The PDK used here is IHP SG13G2 with a modified .lib file: the timing, capacitance and power values were changed, while the .lef, .gds and wire RC files are unchanged. All results below are for the modified .lib, and differ from what the original PDK gives.

===== config.mk =====
export PLATFORM = ihp-sg13g2
export DESIGN_NAME = sw_event_scheduler
export DESIGN_NICKNAME = d
export VERILOG_FILES = /design/src/rtl/sw_event_scheduler.sv
export SDC_FILE = /design/constraint.sdc
export NUM_CORES = 1
export LEC_CHECK = 0
export BUFFER_PORTS_ARGS = -buffer_cell sg13g2_buf_2
export CAP_MARGIN = 20
export CORE_MARGIN = 25
export CORE_UTILIZATION = 50
export DETAILED_ROUTE_END_ITERATION = 10
export LIB_FILES = /design/modified/sg13g2_stdcell_typ_1p20V_25C.lib
export PLACE_DENSITY = 0.73
export SETUP_SLACK_MARGIN = 0.1
export SLEW_MARGIN = 15
export SYNTH_ARGS = -nofsm -noshare
export SYNTH_HDL_FRONTEND = slang
export SYNTH_SLANG_ARGS = --single-unit

===== constraint.sdc =====
create_clock -name clk -period 1.3 [get_ports clk]
set_clock_uncertainty 0.15 [all_clocks]
set_input_delay 0.13 -clock clk [delete_from_list [all_inputs] [get_ports clk]]
set_output_delay 0.13 -clock clk [all_outputs]
set_load 0.005 [all_outputs]

===== src/rtl/sw_event_scheduler.sv =====
// sw_event_scheduler: synchronizes 4 switches, captures their rising edges and offers them round-robin as events
// Ports: clk, rst (async active-high) | sw raw switch levels | ev_valid/ev_id/ev_ready event handshake
//        pend captured-but-ungranted edges | ovf sticky flags for edges that hit an already pending requester
module sw_event_scheduler #(
    parameter int GAP_CYC = 2
) (
    input  logic       clk,
    input  logic       rst,
    input  logic [3:0] sw,
    input  logic       ev_ready,
    output logic       ev_valid,
    output logic [1:0] ev_id,
    output logic [3:0] pend,
    output logic [3:0] ovf
);
    typedef enum logic [1:0] {IDLE, OFFER, GAP} state_t;
    localparam logic [3:0] GAP_N = 4'(GAP_CYC);
    state_t     state;
    logic [3:0] s1, s2, prv, rise, clr, cnt;
    logic [1:0] ptr, sel;
    logic       grant;
    always_comb begin
        sel = ptr;
        for (int k = 3; k >= 0; k--) sel = pend[ptr + 2'(k)] ? ptr + 2'(k) : sel;
        grant = state == IDLE && |pend;
        clr = grant ? 4'b0001 << sel : 4'b0000;
        rise = s2 & ~prv;
    end
    // an edge landing on the grant edge re-arms pend instead of counting as overflow
    always_ff @(posedge clk or posedge rst)
        if (rst) begin
            s1 <= '0;
            s2 <= '0;
            prv <= '0;
            pend <= '0;
            ovf <= '0;
        end else begin
            s1 <= sw;
            s2 <= s1;
            prv <= s2;
            pend <= (pend & ~clr) | rise;
            ovf <= ovf | (rise & pend & ~clr);
        end
    always_ff @(posedge clk or posedge rst)
        if (rst) begin
            state <= IDLE;
            ev_valid <= 1'b0;
            ev_id <= '0;
            ptr <= '0;
            cnt <= '0;
        end else
            case (state)
                IDLE:
                    if (grant) begin
                        state <= OFFER;
                        ev_valid <= 1'b1;
                        ev_id <= sel;
                        ptr <= sel + 2'd1;
                    end
                OFFER:
                    if (ev_ready) begin
                        ev_valid <= 1'b0;
                        cnt <= GAP_N;
                        state <= GAP_N == 4'd0 ? IDLE : GAP;
                    end
                GAP: begin
                    cnt <= cnt - 4'd1;
                    if (cnt == 4'd1) state <= IDLE;
                end
                default: state <= IDLE;
            endcase
endmodule


===== ihp-sg13g2_excerpts/config.mk =====
# From ihp-sg13g2/config.mk (excerpt)
# A value set with ?= is a default, which the design's own settings replace.
export DONT_USE_CELLS += \
sg13g2_lgcp_1 \
sg13g2_sighold \
sg13g2_slgcp_1 \
sg13g2_dfrbp_2
export IO_PLACER_V ?= Metal2
export IO_PLACER_H ?= Metal3
export CORE_MARGIN ?= 17.5
export PLACE_DENSITY ?= 0.65
export MIN_ROUTING_LAYER    ?= Metal2
export MAX_ROUTING_LAYER    ?= Metal5

===== ihp-sg13g2_excerpts/tech.lef =====
# From ihp-sg13g2/lef/sg13g2_tech.lef (excerpt)
LAYER Metal2
  TYPE ROUTING ;
  DIRECTION VERTICAL ;
  PITCH 0.48 ;
  WIDTH 0.20 ;
END Metal2
LAYER Metal3
  TYPE ROUTING ;
  DIRECTION HORIZONTAL ;
  PITCH 0.42 ;
  WIDTH 0.20 ;
END Metal3
LAYER Metal4
  TYPE ROUTING ;
  DIRECTION VERTICAL ;
  PITCH 0.48 ;
  WIDTH 0.20 ;
END Metal4
LAYER Metal5
  TYPE ROUTING ;
  DIRECTION HORIZONTAL ;
  PITCH 0.42 ;
  WIDTH 0.20 ;
END Metal5
# From ihp-sg13g2/lef/sg13g2_stdcell.lef (excerpt)
SITE CoreSite
  CLASS CORE ;
  SIZE 0.48 BY 3.78 ;
END CoreSite

===== ihp-sg13g2_excerpts/setRC.tcl =====
# From ihp-sg13g2/setRC.tcl (excerpt)
# kohm/um and pF/um, for estimates until the routed wires are extracted.
set_layer_rc -layer Metal2 -resistance 2.53519E-03 -capacitance 1.69121E-04
set_layer_rc -layer Metal3 -resistance 1.54329E-03 -capacitance 1.82832E-04
set_layer_rc -layer Metal4 -resistance 6.31424E-04 -capacitance 1.66454E-04
set_layer_rc -layer Metal5 -resistance 6.84051E-04 -capacitance 8.57431E-05
set_wire_rc -signal -resistance 2.07259E-03 -capacitance 1.73072E-04
set_wire_rc -clock -resistance 2.48603E-03 -capacitance 1.44812E-04

===== ihp-sg13g2_excerpts/modified/cells.lib =====
/* Modified .lib (not the original IHP SG13G2 values) */
/* Excerpt of the modified library that the flow read. It holds, for a selection of cell families,
   the type with the most total area after synthesis of the first run. It also covers part of the
   worst setup path after layout of the first run. Delay tables are given for some arcs of that
   path, cut to the rows and columns near its slews and loads. Of an arc's conditions, only those
   that set its delay on the path are kept. Further tables are examples, with their first few index
   points only. Everything else is left out. */
/* /design/modified/sg13g2_stdcell_typ_1p20V_25C.lib (modified) */
library (sg13g2_stdcell_typ_1p20V_25C) {
  delay_model : table_lookup;
  capacitive_load_unit (1,pf);
  leakage_power_unit : "1pW";
  time_unit : "1ns";
  voltage_unit : "1V";
  input_threshold_pct_fall : 50;
  input_threshold_pct_rise : 50;
  nom_voltage : 1.2;
  output_threshold_pct_fall : 50;
  output_threshold_pct_rise : 50;
  slew_lower_threshold_pct_fall : 20;
  slew_lower_threshold_pct_rise : 20;
  slew_upper_threshold_pct_fall : 80;
  slew_upper_threshold_pct_rise : 80;
  power_lut_template (POWER_7x7ds1) {
    variable_1 : input_transition_time;
    variable_2 : total_output_net_capacitance;
  }
  lu_table_template (TIMING_DELAY_7x7ds1) {
    variable_1 : input_net_transition;
    variable_2 : total_output_net_capacitance;
  }
  power_lut_template (passive_POWER_7x1ds1) {
    variable_1 : input_transition_time;
  }
  cell (sg13g2_a21o_1) {
    area : 12.7008;
    cell_leakage_power : 329.256;
    pin (X) {
      direction : "output";
      function : "((A1*A2)+B1)";
      timing () {
        related_pin : "A2";
        timing_sense : positive_unate;
        timing_type : combinational;
        when : "!B1";
        cell_fall (TIMING_DELAY_7x7ds1) {
          index_1 ("0.0186, 0.0966");
          index_2 ("0.001, 0.0234, 0.039");
          values ( \
            "0.0734037, 0.120474, 0.146885", \
            "0.0962169, 0.143768, 0.170134" \
          );
        }
      }
      internal_power () {
        related_pin : "B1";
        rise_power (POWER_7x7ds1) {
          index_1 ("0.0186, 0.0966, 0.174");
          index_2 ("0.001, 0.0234");
          values ( \
            "0.00368472, 0.00393006", \
            "0.00347482, 0.00368303", \
            "0.00347899, 0.00361766" \
          );
        }
      }
    }
    pin (A1) {
      direction : "input";
      capacitance : 0.00309804;
    }
    pin (A2) {
      direction : "input";
      capacitance : 0.00320037;
    }
    pin (B1) {
      direction : "input";
      capacitance : 0.00300006;
    }
  }
  cell (sg13g2_a221oi_1) {
    area : 14.5152;
    pin (Y) {
      direction : "output";
      function : "!((A1*A2)+(B1*B2)+C1)";
      timing () {
        related_pin : "B2";
        timing_sense : negative_unate;
        timing_type : combinational;
        when : "(A1 * !A2 * B1 * !C1)";
        cell_rise (TIMING_DELAY_7x7ds1) {
          index_1 ("0.0966, 0.174, 0.3294");
          index_2 ("0.001, 0.0234");
          values ( \
            "0.0994749, 0.246441", \
            "0.114967, 0.265969", \
            "0.138743, 0.303672" \
          );
        }
      }
    }
    pin (A1) {
      direction : "input";
      capacitance : 0.00338187;
    }
    pin (A2) {
      direction : "input";
      capacitance : 0.00342282;
    }
    pin (B1) {
      direction : "input";
      capacitance : 0.00333396;
    }
    pin (B2) {
      direction : "input";
      capacitance : 0.00344347;
    }
    pin (C1) {
      direction : "input";
      capacitance : 0.00325573;
    }
  }
  cell (sg13g2_and2_1) {
    area : 9.072;
    cell_leakage_power : 258.707;
    pin (X) {
      direction : "output";
      function : "(A*B)";
      timing () {
        related_pin : "A";
        timing_sense : positive_unate;
        timing_type : combinational;
        cell_rise (TIMING_DELAY_7x7ds1) {
          index_1 ("0.0186, 0.0966");
          index_2 ("0.001, 0.0234");
          values ( \
            "0.0716013, 0.145889", \
            "0.106366, 0.181705" \
          );
        }
      }
    }
    pin (A) {
      direction : "input";
      capacitance : 0.00294937;
    }
    pin (B) {
      direction : "input";
      capacitance : 0.0029419;
    }
  }
  cell (sg13g2_buf_8) {
    area : 23.5872;
    cell_leakage_power : 1440.8;
    pin (X) {
      direction : "output";
      function : "A";
      timing () {
        related_pin : "A";
        timing_sense : positive_unate;
        timing_type : combinational;
        cell_rise (TIMING_DELAY_7x7ds1) {
          index_1 ("0.0186, 0.0966");
          index_2 ("0.001, 0.1872");
          values ( \
            "0.0553117, 0.127424", \
            "0.0927417, 0.166018" \
          );
        }
      }
    }
    pin (A) {
      direction : "input";
      capacitance : 0.00959367;
    }
  }
  cell (sg13g2_dfrbpq_1) {
    area : 48.9888;
    cell_leakage_power : 678.986;
    pin (Q) {
      direction : "output";
      function : "IQ";
    }
    pin (CLK) {
      direction : "input";
      capacitance : 0.00282507;
      internal_power () {
        rise_power (passive_POWER_7x1ds1) {
          index_1 ("0.0186, 0.0966");
          values ( \
            "0.0102735, 0.00991427" \
          );
        }
      }
    }
    pin (D) {
      direction : "input";
      capacitance : 0.00144801;
    }
    pin (RESET_B) {
      direction : "input";
      capacitance : 0.00518839;
    }
    ff (IQ,IQN) {
      clear : "RESET_B'";
      clocked_on : "CLK";
      next_state : "D";
    }
  }
  cell (sg13g2_dfrbpq_2) {
    area : 50.8032;
    pin (Q) {
      direction : "output";
      function : "IQ";
      timing () {
        related_pin : "CLK";
        timing_sense : non_unate;
        timing_type : rising_edge;
        cell_rise (TIMING_DELAY_7x7ds1) {
          index_1 ("0.0186, 0.0966");
          index_2 ("0.001, 0.0468, 0.078");
          values ( \
            "0.175853, 0.251207, 0.296944", \
            "0.215279, 0.290624, 0.336327" \
          );
        }
      }
    }
    pin (CLK) {
      direction : "input";
      capacitance : 0.00283464;
    }
    pin (D) {
      direction : "input";
      capacitance : 0.00145175;
    }
    pin (RESET_B) {
      direction : "input";
      capacitance : 0.00523333;
    }
    ff (IQ,IQN) {
      clear : "RESET_B'";
      clocked_on : "CLK";
      next_state : "D";
    }
  }
  cell (sg13g2_inv_1) {
    area : 5.4432;
    cell_leakage_power : 110.256;
    pin (Y) {
      direction : "output";
      function : "!(A)";
      timing () {
        related_pin : "A";
        timing_sense : negative_unate;
        timing_type : combinational;
        cell_rise (TIMING_DELAY_7x7ds1) {
          index_1 ("0.0186, 0.0966");
          index_2 ("0.001, 0.0234, 0.039");
          values ( \
            "0.0230325, 0.0950845, 0.143513", \
            "0.0446134, 0.142664, 0.193023" \
          );
        }
      }
    }
    pin (A) {
      direction : "input";
      capacitance : 0.00260938;
    }
  }
  cell (sg13g2_nand2b_1) {
    area : 9.072;
    cell_leakage_power : 268.812;
    pin (Y) {
      direction : "output";
      function : "!(!A_N*B)";
      timing () {
        related_pin : "B";
        timing_sense : negative_unate;
        timing_type : combinational;
        cell_fall (TIMING_DELAY_7x7ds1) {
          index_1 ("0.174, 0.3294");
          index_2 ("0.001, 0.0234");
          values ( \
            "0.0746716, 0.196843", \
            "0.0930674, 0.247272" \
          );
        }
      }
    }
    pin (A_N) {
      direction : "input";
      capacitance : 0.00235429;
    }
    pin (B) {
      direction : "input";
      capacitance : 0.00317664;
    }
  }
  cell (sg13g2_nand3_1) {
    area : 9.072;
    pin (Y) {
      direction : "output";
      function : "!(A*B*C)";
      timing () {
        related_pin : "A";
        timing_sense : negative_unate;
        timing_type : combinational;
        cell_fall (TIMING_DELAY_7x7ds1) {
          index_1 ("0.0186, 0.0966, 0.174");
          index_2 ("0.001, 0.0234");
          values ( \
            "0.0434903, 0.178441", \
            "0.0687264, 0.21491", \
            "0.0847769, 0.249806" \
          );
        }
      }
    }
    pin (A) {
      direction : "input";
      capacitance : 0.00302376;
    }
    pin (B) {
      direction : "input";
      capacitance : 0.00315996;
    }
    pin (C) {
      direction : "input";
      capacitance : 0.00312813;
    }
  }
  cell (sg13g2_nor2_1) {
    area : 7.2576;
    cell_leakage_power : 101.167;
    pin (Y) {
      direction : "output";
      function : "!(A+B)";
      timing () {
        related_pin : "A";
        timing_sense : negative_unate;
        timing_type : combinational;
        cell_rise (TIMING_DELAY_7x7ds1) {
          index_1 ("0.0186, 0.0966, 0.174");
          index_2 ("0.001, 0.0234");
          values ( \
            "0.0251687, 0.10375", \
            "0.0393664, 0.122424", \
            "0.0470808, 0.138718" \
          );
        }
      }
      internal_power () {
        related_pin : "B";
        rise_power (POWER_7x7ds1) {
          index_1 ("0.0186, 0.0966, 0.174");
          index_2 ("0.001, 0.0234");
          values ( \
            "0.0013741, 0.00163111", \
            "0.00132278, 0.0014753", \
            "0.00141757, 0.00146169" \
          );
        }
      }
    }
    pin (A) {
      direction : "input";
      capacitance : 0.00252376;
    }
    pin (B) {
      direction : "input";
      capacitance : 0.00242282;
    }
  }
  cell (sg13g2_o21ai_1) {
    area : 9.072;
    cell_leakage_power : 140.57;
    pin (Y) {
      direction : "output";
      function : "!((A1+A2)*B1)";
      timing () {
        related_pin : "A1";
        timing_sense : negative_unate;
        timing_type : combinational;
        cell_rise (TIMING_DELAY_7x7ds1) {
          index_1 ("0.0186, 0.0966, 0.174");
          index_2 ("0.001, 0.0234, 0.039");
          values ( \
            "0.0481259, 0.161011, 0.238308", \
            "0.0686508, 0.184343, 0.261844", \
            "0.0819965, 0.204311, 0.282095" \
          );
        }
      }
    }
    pin (A1) {
      direction : "input";
      capacitance : 0.00266352;
    }
    pin (A2) {
      direction : "input";
      capacitance : 0.00263907;
    }
    pin (B1) {
      direction : "input";
      capacitance : 0.00253561;
    }
  }
  cell (sg13g2_or2_2) {
    area : 10.8864;
    cell_leakage_power : 176.525;
    pin (X) {
      direction : "output";
      function : "(A+B)";
      timing () {
        related_pin : "A";
        timing_sense : positive_unate;
        timing_type : combinational;
        cell_rise (TIMING_DELAY_7x7ds1) {
          index_1 ("0.0186, 0.0966");
          index_2 ("0.001, 0.0468");
          values ( \
            "0.0725694, 0.150624", \
            "0.117853, 0.196745" \
          );
        }
      }
    }
    pin (A) {
      direction : "input";
      capacitance : 0.00284906;
    }
    pin (B) {
      direction : "input";
      capacitance : 0.00264901;
    }
  }
  cell (sg13g2_xnor2_1) {
    area : 14.5152;
    cell_leakage_power : 412.906;
    pin (Y) {
      direction : "output";
      function : "!(A^B)";
      timing () {
        related_pin : "A";
        timing_sense : non_unate;
        timing_type : combinational;
        cell_rise (TIMING_DELAY_7x7ds1) {
          index_1 ("0.0186, 0.0966");
          index_2 ("0.001, 0.0234");
          values ( \
            "0.0331816, 0.113713", \
            "0.0499821, 0.133336" \
          );
        }
      }
    }
    pin (A) {
      direction : "input";
      capacitance : 0.00460987;
    }
    pin (B) {
      direction : "input";
      capacitance : 0.00417241;
    }
  }
}

# results with the modified .lib
# == After elaboration in Yosys (flattened, before gate mapping) ==
# Index checks and enable logic that the tools add are counted.
# classes
order_cmp,4
n_mux,22
eq_ne,6
addsub,5
reduce_logical,9
n_shift,1
n_bitwise,8
# op_table
op,n
4-bit AND,4
2-bit 2-to-1 mux,7
"2-bit by 3-bit less-than comparator with 1-bit output, second input constant",4
1-bit binary-select mux with 2-bit select,4
4-bit 2-to-1 mux,2
4-bit inverter,2
4-bit bitwise OR,2
4-bit one-hot mux with 2 select lines,1
1-bit 2-to-1 mux,6
"2-bit != test, second input constant",3
2-bit one-hot mux with 3 select lines,1
3-bit AND reduction,2
"2-bit by 1-bit adder with 2-bit output, second input constant",2
"2-bit adder, second input constant",2
"4-bit by 1-bit == test with 1-bit output, second input constant",1
2-bit AND reduction,2
2-bit nonzero test,2
4-bit OR reduction,1
"1-bit by 2-bit left shift with 4-bit output, first input constant",1
"4-bit by 1-bit subtractor with 4-bit output, second input constant",1
"2-bit by 1-bit == test with 1-bit output, second input constant",1
"2-bit == test, second input constant",1
2-bit zero test,1
1-bit one-hot mux with 2 select lines,1
1-bit logical AND,1
# word_totals
wordCells,65
reg_bits,31
out_inout_bits,11
input_bits,7

# == Logic depth before layout (Yosys ltp) ==
# Gate-level depths: netlist of the first run.
# logic_depth
ltp_word,12
depth_mapped,6
mapped_depth_nobuf,5

# == Worst setup path before layout of the first run ==
# OpenSTA, ideal clock, no wires.
# synth_path
kind,reg-to-reg
startpoint,reg pend[1]
endpoint,reg pend[3]
setup_slack_ns,0.212
n_path_buf,1
required_ns,1.027
path_stages_with_launch,7
arrival_ns,0.816
period_less_slack_ns,1.088
setup_time_ns,0.123
cell_sequence,dfrbpq_1 buf_8 nand2b_1 nand3_1 a221oi_1 nand2b_1 a21o_1
# synth_via
elab_chain_cells,11
word_cells_on_any_way,19
classes_between,1 x shift; 13 x mux; 3 x bitwise; 2 x reduce/logical
# synth_lines
element,line,rtl
start: declaration,13,"output logic [3:0] pend,"
start signal: assignment,41,pend <= (pend & ~clr) | rise;
1-bit binary-select mux with 2-bit select,24,for (int k = 3; k >= 0; k--) sel = pend[ptr + 2'(k)] ? ptr + 2'(k) : sel;
1-bit 2-to-1 mux (implied by the code),24,
2-bit 2-to-1 mux (4 in a row),24,
1-bit by 2-bit left shift with 4-bit output,26,clr = grant ? 4'b0001 << sel : 4'b0000;
4-bit 2-to-1 mux *,26,
4-bit inverter *,41,
4-bit AND *,41,
4-bit bitwise OR *,41,
# Every way passes the cells marked *; elsewhere a longest branch is shown, timed or not. The select of a mux whose other input is x is not followed.
# A chain may end at the register's enable or synchronous reset.

# == Worst setup path in the final report of the first run ==
# layout_path
startpoint,reg ptr[0]
endpoint,reg pend[3]
# layout_via
elab_chain_cells,12
word_cells_on_any_way,20
classes_between,3 x add/sub; 1 x shift; 13 x mux; 3 x bitwise
# layout_lines
element,line,rtl
start: declaration,20,"logic [1:0] ptr, sel;"
start signal: assignment,58,ptr <= sel + 2'd1;
2-bit adder,24,
1-bit binary-select mux with 2-bit select,24,
1-bit 2-to-1 mux (implied by the code),24,
2-bit 2-to-1 mux (3 in a row),24,
2-bit 2-to-1 mux *,24,
1-bit by 2-bit left shift with 4-bit output *,26,
4-bit 2-to-1 mux *,26,
4-bit inverter *,41,
4-bit AND *,41,
4-bit bitwise OR *,41,
# Marked as above.

# == Cells and area after synthesis of the first run, for the excerpt's cell types ==
# synth_cell_usage
lib_cell,n,area_um2
dfrbpq_1,31,1518.7
a21o_1,12,152.4
nor2_1,10,72.6
nand2b_1,7,63.5
o21ai_1,7,63.5
and2_1,5,45.4
a221oi_1,3,43.5
inv_1,7,38.1
xnor2_1,2,29.0
buf_8,1,23.6
nand3_1,2,18.1
or2_2,1,10.9
types not in the excerpt (7),26,239.5
total,114,2318.8

# == Cell delays on the worst setup path of the routed design of the first run ==
# Loads are pin plus wire capacitance. Wire resistance can move a delay away from a plain table lookup.
# layout_launch
kind,reg-to-reg
launch_clk_at_ns,0.2328
# layout_path_arcs
lib_cell,pins,edge_in_out,wire_delay_in_ns,input_slew_ns,output_load_pF,cell_delay_ns,out_arrival_ns
dfrbpq_2,CLK->Q,rise->rise,0.0000,0.0479,0.0287,0.2359,0.4687
nand2b_1,A_N->Y,rise->rise,0.0006,0.0729,0.0101,0.1010,0.5703
nand3_1,A->Y,rise->fall,0.0001,0.0598,0.0114,0.1223,0.6926
a221oi_1,B2->Y,fall->rise,0.0002,0.1166,0.0183,0.2177,0.9105
nand2b_1,B->Y,rise->fall,0.0001,0.2087,0.0089,0.1244,1.0350
a21o_1,A2->X,fall->fall,0.0000,0.0826,0.0033,0.0971,1.1322
# layout_path_end
arrival_ns,1.1322
required_ns,1.2683
setup_slack_ns,0.1361

# results with the modified .lib
==> results.yml, run 1 <==
synthesis:
  synth.yosys.seq_area_share_pct: 65.5
  syn_nets: 121
  synth-compound-area-share_pct: 13.6
  synth-xor-area-share_pct: 1.25
  synthTopCellsByArea: "dfrbpq_1 65%, a21o_1 6.6%, nor2_1 3.1%, nand2b_1 2.7%, nor2b_1 2.7%"
  synth_mux_area_share_pct: 0
  synth_comb_area_leader: "simple AND/OR/NAND/NOR gates"
  synth_top_area_share_pct: 65.5
  ys_types: 19
  synth-simple-area-share_pct: 17.0
  avgSynthCellArea_sq_um: 20.3
  syn_area_sq_um: 2320
  ys_ff_latch: 31
  yosys_warnings: 1
  synth_cells: 114
  synth_top_area_cell: "dfrbpq_1"
  synth_top_flop_cell: "dfrbpq_1"
floorplanning:
  die_h_um: 118
  dieArea_sq_um: 13900
  tapCellCount: 0
  design.core.area_sq_um: 4320
  start_util_pct: 53.7
  rows: 17
  pin_count: 18
  die_w_um: 118
clock_tree:
  clk_latency_ns: 0.23
  clockRootBuffer: "buf_2"
  htreeDepth: 3
  cts_tree: "built"
  path_clk_slew_ns: 0.05
  cts_buffers: 9
  clk_path_buf_depth: 2
  clock_sinks: 31
pwr:
  p_leak_nw: 211
  power_density_nw_per_um2: 933
  ir_drop_uv: 7320
worst_hold_path:
  hp-class: "register to register"
place:
  dp_hpwl_um: 2760
  place_congestion: 0.480
  portBuffers: 17
  placedCellCount: 140
worst_setup_path:
  rr_endpoint: "pend[3]"
  cp_max_fo: 7
  cp_data_arrival_time_ns: 1.13
  required_ns: 1.27
  crit_type: "register to register"
  crit_start: "ptr[0]"
  crit_end: "pend[3]"
  r2r_slack_ns: 0.14
  r2r_cells: 5
  worstReg2RegStart: "ptr[0]"
  end_kind: "register"
  critPathLaunchType: "register"
global_routing:
  grt_max_degree: 9
  antenna_found_initial: 0
  grt_overflow: 0
  grt_usage_pct: 4.03
  grt_pass1_wl_um: 5970
  first_global_vias: 982
routing:
  drt_iter0_drc: 21
  first_pass_iters: 4
  viasPerCell: 6.13
  route.detailed.drc: 0
  vias: 980
  drtAntennaViolNets: 0
  wl_per_cell_um: 23.0
  wl_um: 3680
timing:
  fin_setup_tns_ns: 0
  min_period_ns: 1.16
  drv_fanout: 0
  max_slew_margin_pct: 91.2
  final-hold-violation-count: 0
  tightestPinTransition_ns: 0.220
  grt_setup_unrepaired: "false"
  finalCritPeriodShare_pct: 89.5
  max_freq_mhz: 859
  drv_slew: 0
  fin_hold_ws_ns: 0.0581
  setup-violations-final: 0
cells_and_area:
  final_cells: 160
  diodes: 0
  drive_gt1_share_pct: 21.3
  fin_nets: 168
  syn_to_final_growth_pct: 18.2
job:
  maxCapViolations: 0
run_status:
  status: "finished clean"
-- where the power goes --
part	switching [mW]	internal [mW]	total, mW
combinational	0.355	0.274	0.629
clock	0.203	0.136	0.340
sequential	0.142	1.45	1.59
-- layer usage --
layer | global-route usage (%) | wire (um) | vias up
Metal1 | - | - | 505
Metal2 | 10.3 | 1890 | 433
Metal3 | 6.30 | 1610 | 42
Metal4 | 0 | 177 | 0
Metal5 | 0 | 0 | -
-- cells by family (layout without fill, tap and decap cells) --
| logic type | after synthesis | after routing |
|---|---|---|
| compound gates | 28 | 28 |
| xor+xnor | 2 | 2 |
| buf+inv | 8 | 54 |
| flops | 31 | 31 |
| simple gates | 45 | 45 |
-- sequential cells by signal (all words and copies together) (netlist names) --
| signal | count |
|---|---|
| ptr | 2 |
| ovf | 4 |
| ev_id | 2 |
| ev_valid | 1 |
| s1 | 4 |
| state | 2 |
| prv | 4 |
| cnt | 4 |
| pend | 4 |
| s2 | 4 |
-- Yosys cell counts (3+ instances only) --
master,number
inv_1,7
a21o_1,12
a21oi_1,5
o21ai_1,7
and2_1,5
dfrbpq_1,31
nor2_1,10
a221oi_1,3
nor2b_1,7
nand2b_1,7
nor4_1,3
nand2_1,6
-- repair_timing --
action	in CTS	in global routing
hold endpoints to repair	10	0
setup buffers	0	5
resized for setup	0	6
hold buffers	5	0
endpoints found under the setup margin	0	7
-- cells in the final DEF, fill, tap and decap left out, drive strengths merged, types with 2 or more instances in the layout --
master	instances
buf	42
dfrbpq	31
a21o	12
nor2	10
inv	7
nand2b	7
o21ai	7
nor2b	7
nand2	6
a21oi	5
and2	5
dlygate4sd3	5
a221oi	3
nor4	3
xnor2	2
nor3	2
nand3	2
nand3b	2
-- metrics by stage --
step	total power, mW	worst slack [ns]	cell area (sq um)	util, %
finish	2.56	0.136	2740	63.5
global route	2.71	0.0985	2740	63.5
CTS	2.52	0.104	2690	62.4
detailed placement	2.17	0.123	2520	58.4
global placement	2.14	0.179	2520	58.4
floorplan	1.95	0.180	2320	-
-- worst min path at each step --
stage | slack [ns] | endpoint | depth (start not counted) | startpoint
after floorplan | 0.01 | s1[0] | 0 | sw[0]
after global placement | 0.04 | s2[3] | 0 | s1[3]
final | 0.06 | s2[0] | 0 | s1[0]
after CTS | 0.06 | s2[3] | 0 | s1[3]
after global routing | 0.06 | s2[0] | 0 | s1[0]
after detailed placement | 0.05 | s2[0] | 0 | s1[0]
-- worst max-delay path, stage by stage, from the launching register on --
cell	delay, ns
dfrbpq_2	0.24
nand2b_1	0.10
nand3_1	0.12
a221oi_1	0.22
nand2b_1	0.12
a21o_1	0.10
-- final cells by class --
class	instances	area, sq um
Clock buffer	10	90.7
Fill cell	221	1580
Inverter	7	38.1
Multi-Input combinational cell	75	738
Sequential cell	31	1530
Timing Repair Buffer	37	345
No activity file was read; power rests on OpenSTA's default activity.
==> inputs of run 2 (changes only) <==
- PLACE_DENSITY: 0.73 -> 0.74
- SETUP_SLACK_MARGIN: 0.1 -> default
# results with the modified .lib
==> run 2 against run 1 <==
Highest routed layer unchanged. Hold slack barely moved. Final cell count fell by 3.1%. Critical path type unchanged. Sequential power barely moved. Largest cell class unchanged. Die area did not move. First-iteration DRC count rose by 62%.
==> results.yml, run 2 (synthesis gave the netlist of run 1 again) <==
clock_tree:
  postCtsHoldBufs: 5
  clockRootBuffer: "buf_2"
  post_cts_resized: 0
  cts_setup_buffers: 0
  cts_buffers: 9
  path_clk_slew_ns: 0.05
  clk_latency_ns: 0.24
  clock_sinks: 31
  clk_path_buf_depth: 2
  htreeDepth: 3
  cts_tree: "built"
worst_setup_path:
  required_ns: 1.27
  cp_max_fo: 7
  cp_data_arrival_time_ns: 1.17
  end_kind: "register"
  critPathLaunchType: "register"
  r2r_slack_ns: 0.11
  rr_endpoint: "pend[3]"
  crit_type: "register to register"
  worstReg2RegStart: "ptr[0]"
  r2r_cells: 5
cells_and_area:
  final_cells: 155
  fin_nets: 163
  diodes: 0
  fin_util_pct: 62.4
  syn_to_final_growth_pct: 16.2
  fill_cells: 216
  final_common_cell: "dfrbpq_1"
  stdcell_area_sq_um: 2690
  mostFrequentLayoutCells: "31 x dfrbpq_1, 27 x buf_2, 12 x a21o_1"
  drive_gt1_share_pct: 18.1
global_routing:
  grt_usage_pct: 3.94
  grt_max_degree: 9
  antenna_found_initial: 0
  grt_overflow: 0
  first_global_vias: 978
  grt_pass1_wl_um: 5880
pwr:
  power_density_nw_per_um2: 925
  finalPower_mw: 2.49
  ir_drop_uv: 6980
  p_leak_nw: 223
floorplanning:
  tapCellCount: 0
  die_h_um: 118
  pin_count: 18
  design.core.area_sq_um: 4320
  die_w_um: 118
  start_util_pct: 53.7
  rows: 17
  dieArea_sq_um: 13900
timing:
  setup-violations-final: 0
  fin_setup_tns_ns: 0
  tightestPinTransition_ns: 0.211
  finalCritPeriodShare_pct: 91.8
  fin_hold_ws_ns: 0.0581
  drv_slew: 0
  final-hold-violation-count: 0
  min_period_ns: 1.19
  drv_fanout: 0
  grt_setup_unrepaired: "false"
  max_slew_margin_pct: 91.6
  fin_ws_ns: 0.107
  max_freq_mhz: 838
place:
  post-place-ws_ns: 0.133
  portBuffers: 17
  dp_hpwl_um: 2610
  placedCellCount: 140
  place_congestion: 0.490
  dpl-instance-area_sq_um: 2520
job:
  maxCapViolations: 0
worst_hold_path:
  hp-class: "input port to asynchronous set/reset pin"
routing:
  drtAntennaViolNets: 0
  drt_iter0_drc: 34
  wl_um: 3510
  route.detailed.drc: 0
  first_pass_iters: 4
  viasPerCell: 5.99
  wl_per_cell_um: 22.6
  vias: 929
run_status:
  status: "finished clean"
==> run 2: worst max-delay path, cell delays in order, from the launching register on <==
cell      delay [ns]
dfrbpq_1        0.26
nand2b_1        0.12
nand3_1         0.12
a221oi_1        0.21
nand2b_1        0.12
a21o_1          0.09
==> run 2: how the worst max path moves through the flow <==
stage	startpoint	endpoint	depth (start not counted)
after floorplan	rst	cnt[0]	1
after global placement	ptr[0]	pend[3]	5
after detailed placement	ptr[0]	pend[3]	5
after CTS	ptr[0]	pend[3]	5
after global routing	ptr[0]	pend[3]	5
final	ptr[0]	pend[3]	5
==> run 2: layout make-up <==
class	count	area [sq um]	share of cell area [%]
inverter	7	38.1	1.41
sequential	31	1520	56.4
timing repair buffer	32	308	11.4
clock buffer	10	90.7	3.37
multi-input combinational	75	738	27.4
==> run 2: layer usage <==
metal	wire, um	up-vias	track usage (%)	part of all wire (%)
Metal1	-	496	-	-
Metal2	1760	424	9.37	50
Metal3	1710	9	6.68	49
Metal4	35	0	0	1.0
Metal5	0	-	0	0
==> run 2: report_power, final <==
group | switching [mW] | internal, mW
sequential | 0.145 | 1.43
clock | 0.209 | 0.136
combinational | 0.318 | 0.250
==> inputs of run 3 (changes only) <==
- GPL_TIMING_DRIVEN: default -> 0
# results with the modified .lib
==> run 3 against run 2 <==
Register-to-register slack worse by 0.04 ns. Sequential power hardly changed. Clock-buffer cell count stayed put. Die area stayed put. Critical path depth is 2 higher. Hold slack better by 0.0027 ns. Via count is 5.1% higher. First-iteration DRC count is 65% higher. Critical endpoint unchanged. Highest routed layer unchanged.
==> results.yml, run 3 (synthesis gave the netlist of run 1 again) <==
worst_setup_path:
  end_kind: "register"
  worstReg2RegStart: "pend[1]"
  path_delay_family: "simple AND/OR/NAND/NOR gates"
  crit_chain: "buf_8 -> buf_8 -> nand2b_1 -> nand3_1 -> a221oi_1 -> nand2b_1 -> a21o_1"
  r2r_slack_ns: 0.07
  critPathLaunchType: "register"
  rr_endpoint: "pend[3]"
  required_ns: 1.28
  crit_type: "register to register"
  cp_data_arrival_time_ns: 1.21
  cp_max_fo: 8
  crit_buf_inv: 2
  crit_slowest_cell: "dfrbpq_2"
  r2r_cells: 7
  worst_path_largest_cell_delay_ns: 0.22
  crit_start: "pend[1]"
timing:
  max_freq_mhz: 812
  drv_slew: 0
  final-hold-violation-count: 0
  drv_fanout: 0
  min_period_ns: 1.23
  fin_setup_tns_ns: 0
  setup-violations-final: 0
  finalCritPeriodShare_pct: 94.7
  max_slew_margin_pct: 90.9
  tightestPinTransition_ns: 0.227
clock_tree:
  cts_tree: "built"
  path_clk_slew_ns: 0.05
  clk_latency_ns: 0.24
  clk_path_buf_depth: 2
  clockRootBuffer: "buf_2"
  clock_sinks: 31
  htreeDepth: 3
  cts_buffers: 9
cells_and_area:
  mostFrequentLayoutCells: "30 x dfrbpq_1, 29 x buf_2, 12 x a21o_1"
  seq_area_sq_um: 1520
  syn_to_final_growth_pct: 20.1
  drive_gt1_share_pct: 22.5
  diodes: 0
  final_cells: 160
  multiInputGateArea_sq_um: 748
  fin_nets: 168
  fin_util_pct: 64.5
  final_common_cell: "dfrbpq_1"
  fill_cells: 215
floorplanning:
  tapCellCount: 0
  dieArea_sq_um: 13900
  pin_count: 18
  die_h_um: 118
  start_util_pct: 53.7
  rows: 17
  design.core.area_sq_um: 4320
  die_w_um: 118
routing:
  first_pass_iters: 4
  wl_um: 3740
  wl_per_cell_um: 23.3
  vias: 976
  route.metal4.wl_um: 173
  wl_metal3_um: 1750
  top_layer: "Metal4"
  drt_iter0_drc: 56
  drtAntennaViolNets: 0
  route.detailed.drc: 0
  viasPerCell: 6.10
  wl_metal2_um: 1810
job:
  maxCapViolations: 0
global_routing:
  grt_pass1_wl_um: 6160
  grt_overflow: 0
  grt_usage_pct: 4.12
  antenna_found_initial: 0
  first_global_vias: 1004
  grt_max_degree: 9
place:
  placedCellCount: 141
  portBuffers: 17
  dp_hpwl_um: 2740
  place_congestion: 0.498
pwr:
  finalPower_mw: 2.60
  p_leak_nw: 210
  ir_drop_uv: 5280
  power_density_nw_per_um2: 933
worst_hold_path:
  whs_path_depth: 0
  worstHoldEndpoint: "s2[1]"
  hp-start: "s1[1]"
  hp-class: "register to register"
run_status:
  status: "finished clean"
run 3: changes by cell type in the layout (fill, tap and decap cells not counted):
| cell | before | now |
|---|---|---|
| buf_8 | 0 | 2 |
| nand2b_1 | 7 | 6 |
| nand2b_2 | 0 | 1 |
| nand2_1 | 6 | 5 |
| nand2_2 | 0 | 1 |
| buf_2 | 27 | 29 |
| dfrbpq_1 | 31 | 30 |
| buf_4 | 0 | 1 |
| dfrbpq_2 | 0 | 1 |
run 3: how the worst max path moves through the flow:
stage               endpoint  slack (ns)  cells past startpoint
floorplan             cnt[0]        0.18                      1
global placement     pend[3]       -0.07                      2
detailed placement   pend[1]        -0.1                      7
CTS                  pend[1]       0.008                      7
global route         pend[3]      -0.004                      6
finish               pend[3]        0.07                      7
run 3: per-layer routing:
layer,up-vias,global-route usage (%)
Metal5,-,0
Metal4,0,0
Metal3,34,6.37
Metal2,434,10.6
Metal1,508,-
run 3: per-stage QoR:
step | hold WS (ns) | setup WS, ns | area (sq um)
floorplan | 0.0138 | 0.180 | 2320
global placement | 0.0438 | -0.0690 | 2470
detailed placement | 0.0441 | -0.0958 | 2550
CTS | 0.0590 | 0.00777 | 2730
global route | 0.0722 | -0.00386 | 2790
finish | 0.0609 | 0.0689 | 2790
run 3: area by class of cell:
class / count / area share, %
plain buffers: 1 / 0.847
clock buffers: 10 / 3.26
inverters: 7 / 1.37
multi-input cells: 75 / 26.8
flip-flops and latches: 31 / 54.6
repair buffers: 36 / 13.1
run 3: where the power goes:
group / switching, mW / internal [mW] / total [mW]
logic: 0.391 / 0.315 / 0.706
clock network: 0.204 / 0.136 / 0.340
registers: 0.117 / 1.43 / 1.55
run 3: timing repair:
item / CTS / global route
hold buffers: 5 / 0
setup buffers: 1 / 3
resized for setup: 1 / 9
endpoints found under the setup margin: 4 / 6
pin swaps: 1 / 2
hold endpoints to repair: 8 / 0
run 3: worst reg2reg max path, stage delays in order, from the launching register on:
cell and delay (ns):
dfrbpq_2 0.22, buf_8 0.08, buf_8 0.07, nand2b_1 0.07, nand3_1 0.11, a221oi_1 0.20
nand2b_1 0.12, a21o_1 0.10
